`config.mk`:
```
export PLATFORM = asap7
export DESIGN_NAME = sprite_ram_writer
export DESIGN_NICKNAME = d
export VERILOG_FILES = /design/src/rtl/sprite_pkg.sv /design/src/rtl/sprite_raster_counter.sv /design/src/rtl/sprite_ram_writer.sv
export SDC_FILE = /design/constraint.sdc
export NUM_CORES = 1
export LEC_CHECK = 0
export ABC_AREA = 1
export BUFFER_PORTS_ARGS = -buffer_cell BUFx2_ASAP7_75t_R
export CAP_MARGIN = 20
export CORE_MARGIN = 1
export CORE_UTILIZATION = 41
export CORNER = BC
export CTS_CLUSTER_SIZE = 8
export DETAILED_ROUTE_END_ITERATION = 10
export PLACE_DENSITY = 0.62
export SETUP_SLACK_MARGIN = 2.0
export SKIP_CTS_REPAIR_TIMING = 1
export SYNTH_ARGS = -nofsm -noshare
export SYNTH_HDL_FRONTEND = slang
export SYNTH_HIERARCHICAL = 1
export SYNTH_MINIMUM_KEEP_SIZE = 0
export SYNTH_SLANG_ARGS = --single-unit
```
`constraint.sdc`:
```
# times in ps, capacitances in fF
create_clock -name clk -period 440 [get_ports clk]
set_clock_uncertainty 20 [all_clocks]
set_input_delay 44 -clock clk [delete_from_list [all_inputs] [get_ports clk]]
set_output_delay 44 -clock clk [all_outputs]
set_load 2 [all_outputs]
```
`src/rtl/sprite_pkg.sv`:
```
// Shared sprite-memory constants, pixel type and writer FSM state encoding.
package sprite_pkg;

    localparam int unsigned IMG_W  = 150;
    localparam int unsigned IMG_H  = 157;
    localparam int unsigned ADDR_W = 15;
    localparam int unsigned DIM_W  = 10;
    localparam int unsigned PIX_W  = 8;

    typedef logic [PIX_W-1:0] pixel_t;

    localparam pixel_t TRANSPARENT = 8'hE3;

    typedef enum logic [1:0] {
        IDLE  = 2'd0,
        WRITE = 2'd1,
        DONE  = 2'd2
    } state_t;

    // Requested sprite must be non-empty and fit inside the memory image.
    function automatic logic dims_ok(input logic [DIM_W-1:0] w, input logic [DIM_W-1:0] h);
        return (w != '0) && (w <= DIM_W'(IMG_W)) && (h != '0) && (h <= DIM_W'(IMG_H));
    endfunction

endpackage

```
`src/rtl/sprite_raster_counter.sv`:
```
// Raster position tracker: column/row plus an incrementally built RAM address.
module sprite_raster_counter
    import sprite_pkg::*;
(
    input  logic              clk,
    input  logic              rst,
    input  logic              clear,
    input  logic              advance,
    input  logic [DIM_W-1:0]  w_lat,
    input  logic [DIM_W-1:0]  h_lat,
    output logic [ADDR_W-1:0] addr,
    output logic              last_c
);

    logic [DIM_W-1:0]  col;
    logic [DIM_W-1:0]  row;
    logic [ADDR_W-1:0] row_base;

    assign last_c = (col == w_lat - DIM_W'(1)) && (row == h_lat - DIM_W'(1));

    // End of a row jumps to the next memory row via row_base, avoiding a multiplier.
    always_ff @(posedge clk) begin
        if (!rst || clear) begin
            col      <= '0;
            row      <= '0;
            addr     <= '0;
            row_base <= '0;
        end else if (advance) begin
            if (col == w_lat - DIM_W'(1)) begin
                col      <= '0;
                row      <= row + DIM_W'(1);
                row_base <= row_base + ADDR_W'(IMG_W);
                addr     <= row_base + ADDR_W'(IMG_W);
            end else begin
                col  <= col + DIM_W'(1);
                addr <= addr + ADDR_W'(1);
            end
        end
    end

endmodule

```
`src/rtl/sprite_ram_writer.sv`:
```
// Writes one raster-order sprite frame per start into the sprite RAM write port.
// Optional: SPRITE_WR_SKIP_TRANSPARENT_EN suppresses writes of the transparent colour key.
module sprite_ram_writer
    import sprite_pkg::*;
(
    input  logic              clk,
    input  logic              rst,
    input  logic              start,
    input  logic [DIM_W-1:0]  cfg_w,
    input  logic [DIM_W-1:0]  cfg_h,
    input  logic              in_valid,
    input  logic [PIX_W-1:0]  in_data,
    output logic              in_ready,
    output logic              mem_we,
    output logic [ADDR_W-1:0] mem_addr,
    output logic [PIX_W-1:0]  mem_data,
    output logic              busy,
    output logic              done,
    output logic              err
);

    state_t            state;
    logic [DIM_W-1:0]  w_lat;
    logic [DIM_W-1:0]  h_lat;
    logic [ADDR_W-1:0] cur_addr;
    logic              last_c;
    logic              hs_c;
    logic              accept_c;
    logic              write_c;

    assign in_ready = (state == WRITE);
    assign hs_c     = in_valid & in_ready;
    assign accept_c = (state == IDLE) & start & dims_ok(cfg_w, cfg_h);

`ifdef SPRITE_WR_SKIP_TRANSPARENT_EN
    assign write_c = hs_c & (in_data != TRANSPARENT);
`else
    assign write_c = hs_c;
`endif

    sprite_raster_counter u_counter (
        .clk     (clk),
        .rst     (rst),
        .clear   (accept_c),
        .advance (hs_c),
        .w_lat   (w_lat),
        .h_lat   (h_lat),
        .addr    (cur_addr),
        .last_c  (last_c)
    );

    // Frame sequencing; pulses default low and are raised for a single cycle.
    always_ff @(posedge clk) begin
        if (!rst) begin
            state    <= IDLE;
            w_lat    <= '0;
            h_lat    <= '0;
            mem_we   <= 1'b0;
            mem_addr <= '0;
            mem_data <= '0;
            busy     <= 1'b0;
            done     <= 1'b0;
            err      <= 1'b0;
        end else begin
            mem_we <= 1'b0;
            done   <= 1'b0;
            err    <= 1'b0;
            case (state)
                IDLE: begin
                    if (accept_c) begin
                        w_lat <= cfg_w;
                        h_lat <= cfg_h;
                        busy  <= 1'b1;
                        state <= WRITE;
                    end else if (start) begin
                        err <= 1'b1;
                    end
                end
                WRITE: begin
                    if (hs_c) begin
                        mem_we   <= write_c;
                        mem_addr <= cur_addr;
                        mem_data <= in_data;
                        if (last_c) begin
                            done  <= 1'b1;
                            state <= DONE;
                        end
                    end
                end
                DONE: begin
                    busy  <= 1'b0;
                    state <= IDLE;
                end
                default: begin
                    busy  <= 1'b0;
                    state <= IDLE;
                end
            endcase
        end
    end

endmodule

```
==> reports/qor.yml <==
status:
  outcome: "finished, final reports clean"
synth:
  synth_largest_area_cell: "DFFHQNx1"
  yosys_warnings: 33
  synth_cell_types: 29
  synth_fp_nets: 735
  syn_inst: 703
  syn_avg_cell_area_um2: 0.1251
  synth-seq-cells: 98
  ys_async_sr_fraction_pct: 0
  syn-cell-area_um2: 87.96
  synthFlopType: "DFFHQNx1"
  synth_most_common_cell: "INVx1"
  netlist_top_cells_area: "DFFHQNx1, XOR2x2, NAND2x1, AOI21x1, NOR2x1"
  seq_area_frac_synth_pct: 32.49
  synth_top_area_share_pct: 32.49
  synth_top_cells_by_count: "INVx1, DFFHQNx1, NAND2x1, AOI21x1, NOR2x1"
hold_path:
  worstHoldPathCells: 4
  hold_path.class: "in2reg"
route:
  firstDrtPassIters: 3
  drt-vias-per-instance: 6.039
  post-route-drc-count: 0
  initialDrtViolationCount: 79
  ant_nets: 0
  drt-total-wl_mm: 1.405
  wire_per_inst_um: 1.565
  vias: 5423
grt:
  grt_pass1_vias: 5355
  grt_overflow_total: 0
  grt_pass1_wl_mm: 2.348
  grt_max_degree: 49
  grt.total_usage_pct: 6.355
place:
  gp_congestion: 0.5295
  place_hpwl_mm: 1.043
  io_buffers: 59
cts:
  numCtsBuffers: 9
  cts_root_buf: "BUFx4"
  clkTransAtPathRegs_ps: 23
  h-tree-depth: 3
  cts.sinks: 98
  cts_buffer_depth: 2
  worstSkewPairLatency_ps: 51
  cts_tree: "built"
cells_and_area:
  fillerInstances: 1048
  n_antenna_cell: 0
  synthToLayoutAreaGrowth_pct: 12.00
  drive_above_1_share_pct: 36.74
  nets: 819
timing:
  setup_viol: 0
  period_share_pct: 79.22
  rsz0062_at_grt: "no"
  hold_violations: 0
  tightest_slew_ps: 142.4
  layout_min_cycle_time_ps: 348.6
  relSlewSlack_pct: 55.50
  setup_tns_ps: 0
  drv_slew: 0
  fmax_ghz: 2.869
floorplan:
  dieArea_um2: 277.1
  fp.dieW_um: 16.65
  pin_count: 60
  start_util_pct: 42.16
  row_count: 53
  design.core.area_um2: 208.6
  die-height_um: 16.65
power:
  ir_drop_mv: 1.751
  finalPower_uw: 645.3
  power.leakage_uw: 0.06512
  power_density_nw_per_um2: 6550
worst_setup_path:
  path_cells: "INVx1 > NOR2x2 > NAND2x2 > NOR2x2 > XOR2x2 > AOI21x1 > NAND3x2 > NOR2x2 > BUFx3 > XOR2x2 > NOR2x1"
  slowest_delay_ps: 41
  end_kind: "flip-flop"
  crit_slowest_cell: "DFFHQNx1"
  r2r.worst_path.cells: 11
  crit_type: "reg2reg"
  required_ps: 458
  path_common_cell: "NOR2x2"
  start_kind: "flip-flop"
  worstPathMaxFanout: 33
  arrival_ps: 367
job:
  drv_cap: 0
==> power breakdown <==
part	internal [µW]	switching (µW)	total, µW
clock	123	129	252
combinational	26.2	31.3	57.5
sequential	335	0.692	336
total	484	161	645
==> registers in the layout, indices dropped and copies added, names as in the netlist <==
name and cells:
u_counter/row_base 14, mem_data 8, u_counter/col 10, h_lat 10, state 2, done 1
u_counter/addr 15, mem_we 1, w_lat 10, err 1, u_counter/row 10, mem_addr 15
busy 1
==> stage by stage <==
step | hold WS, ps | utilization (%) | cell area, µm² | cells | worst slack (ps)
4_1_cts | -16.39 | 45.93 | 95.82 | 861 | 97.52
6_report | 2.364 | 47.22 | 98.52 | 898 | 91.42
5_1_grt | 0.4579 | 47.22 | 98.52 | 898 | 85.58
3_5_place_dp | 17.69 | 44.70 | 93.27 | 845 | 103.4
2_1_floorplan | 15.14 | - | 87.96 | 703 | 149.9
3_3_place_gp | 16.40 | 44.70 | 93.27 | 845 | 109.8
==> final cells by class <==
type                    instances  area [µm²]  area share [%]
multi-input cells             458       51.55           52.33
clock buffers                  12       1.910           1.939
flip-flops and latches         98       28.58           29.01
clock inverters                 4      0.6415          0.6512
inverters                     119       5.249           5.328
well taps                     106       3.091           3.137
repair buffers                101       7.494           7.607
==> worst max-delay path: cells and delay by family, from the launching register on <==
kind | cells | cell delay (ps)
DFF | 1 | 41
buffers and inverters | 2 | 59
xor gates and xnor gates | 2 | 65
and+or+nand+nor | 6 | 114
AOI/OAI and AO/OA | 1 | 17
==> kinds of logic after synthesis <==
kind of cell / count (synthesis) / share of synthesized area (%)
simple gates: 245 / 27.85
buf+inv: 147 / 8.901
xor+xnor: 70 / 12.76
flops: 98 / 32.49
compound gates: 143 / 18.00
==> placed cells by master (no fill, tap or decap), drive strengths merged <==
cell / n
BUF: 113
CKINVDC: 1
AO21: 4
OR4: 1
NOR3: 5
OAI21: 27
NOR2: 81
DFFHQN: 98
XOR2: 60
AND2: 25
OR5: 1
OR2: 1
AND4: 4
OR3: 3
AND3: 16
OA21: 50
INV: 122
XNOR2: 10
NAND2: 97
NAND3: 11
AOI21: 62
==> worst paths after layout <==
kind	end	slack, ps	from
max	u_counter/row_base[1]$_SDFFE_PP0P_	91	w_lat[1]$_SDFFE_PN0P_
min	w_lat[7]$_SDFFE_PN0P_	2	cfg_w[7]
max reg2reg	u_counter/row_base[1]$_SDFFE_PP0P_	91	w_lat[1]$_SDFFE_PN0P_
min reg2reg	w_lat[7]$_SDFFE_PN0P_	17	w_lat[7]$_SDFFE_PN0P_
==> metal layers <==
metal / GRT usage, % / vias up / routed length (µm)
M7: 0 / - / 0
M6: 0 / 0 / 0
M5: 2.306 / 0 / 63
M4: 1.555 / 61 / 48
M3: 13.43 / 135 / 722
M2: 13.54 / 2906 / 570
M1: - / 2321 / -
No activity file was read; power rests on OpenSTA's default activity.
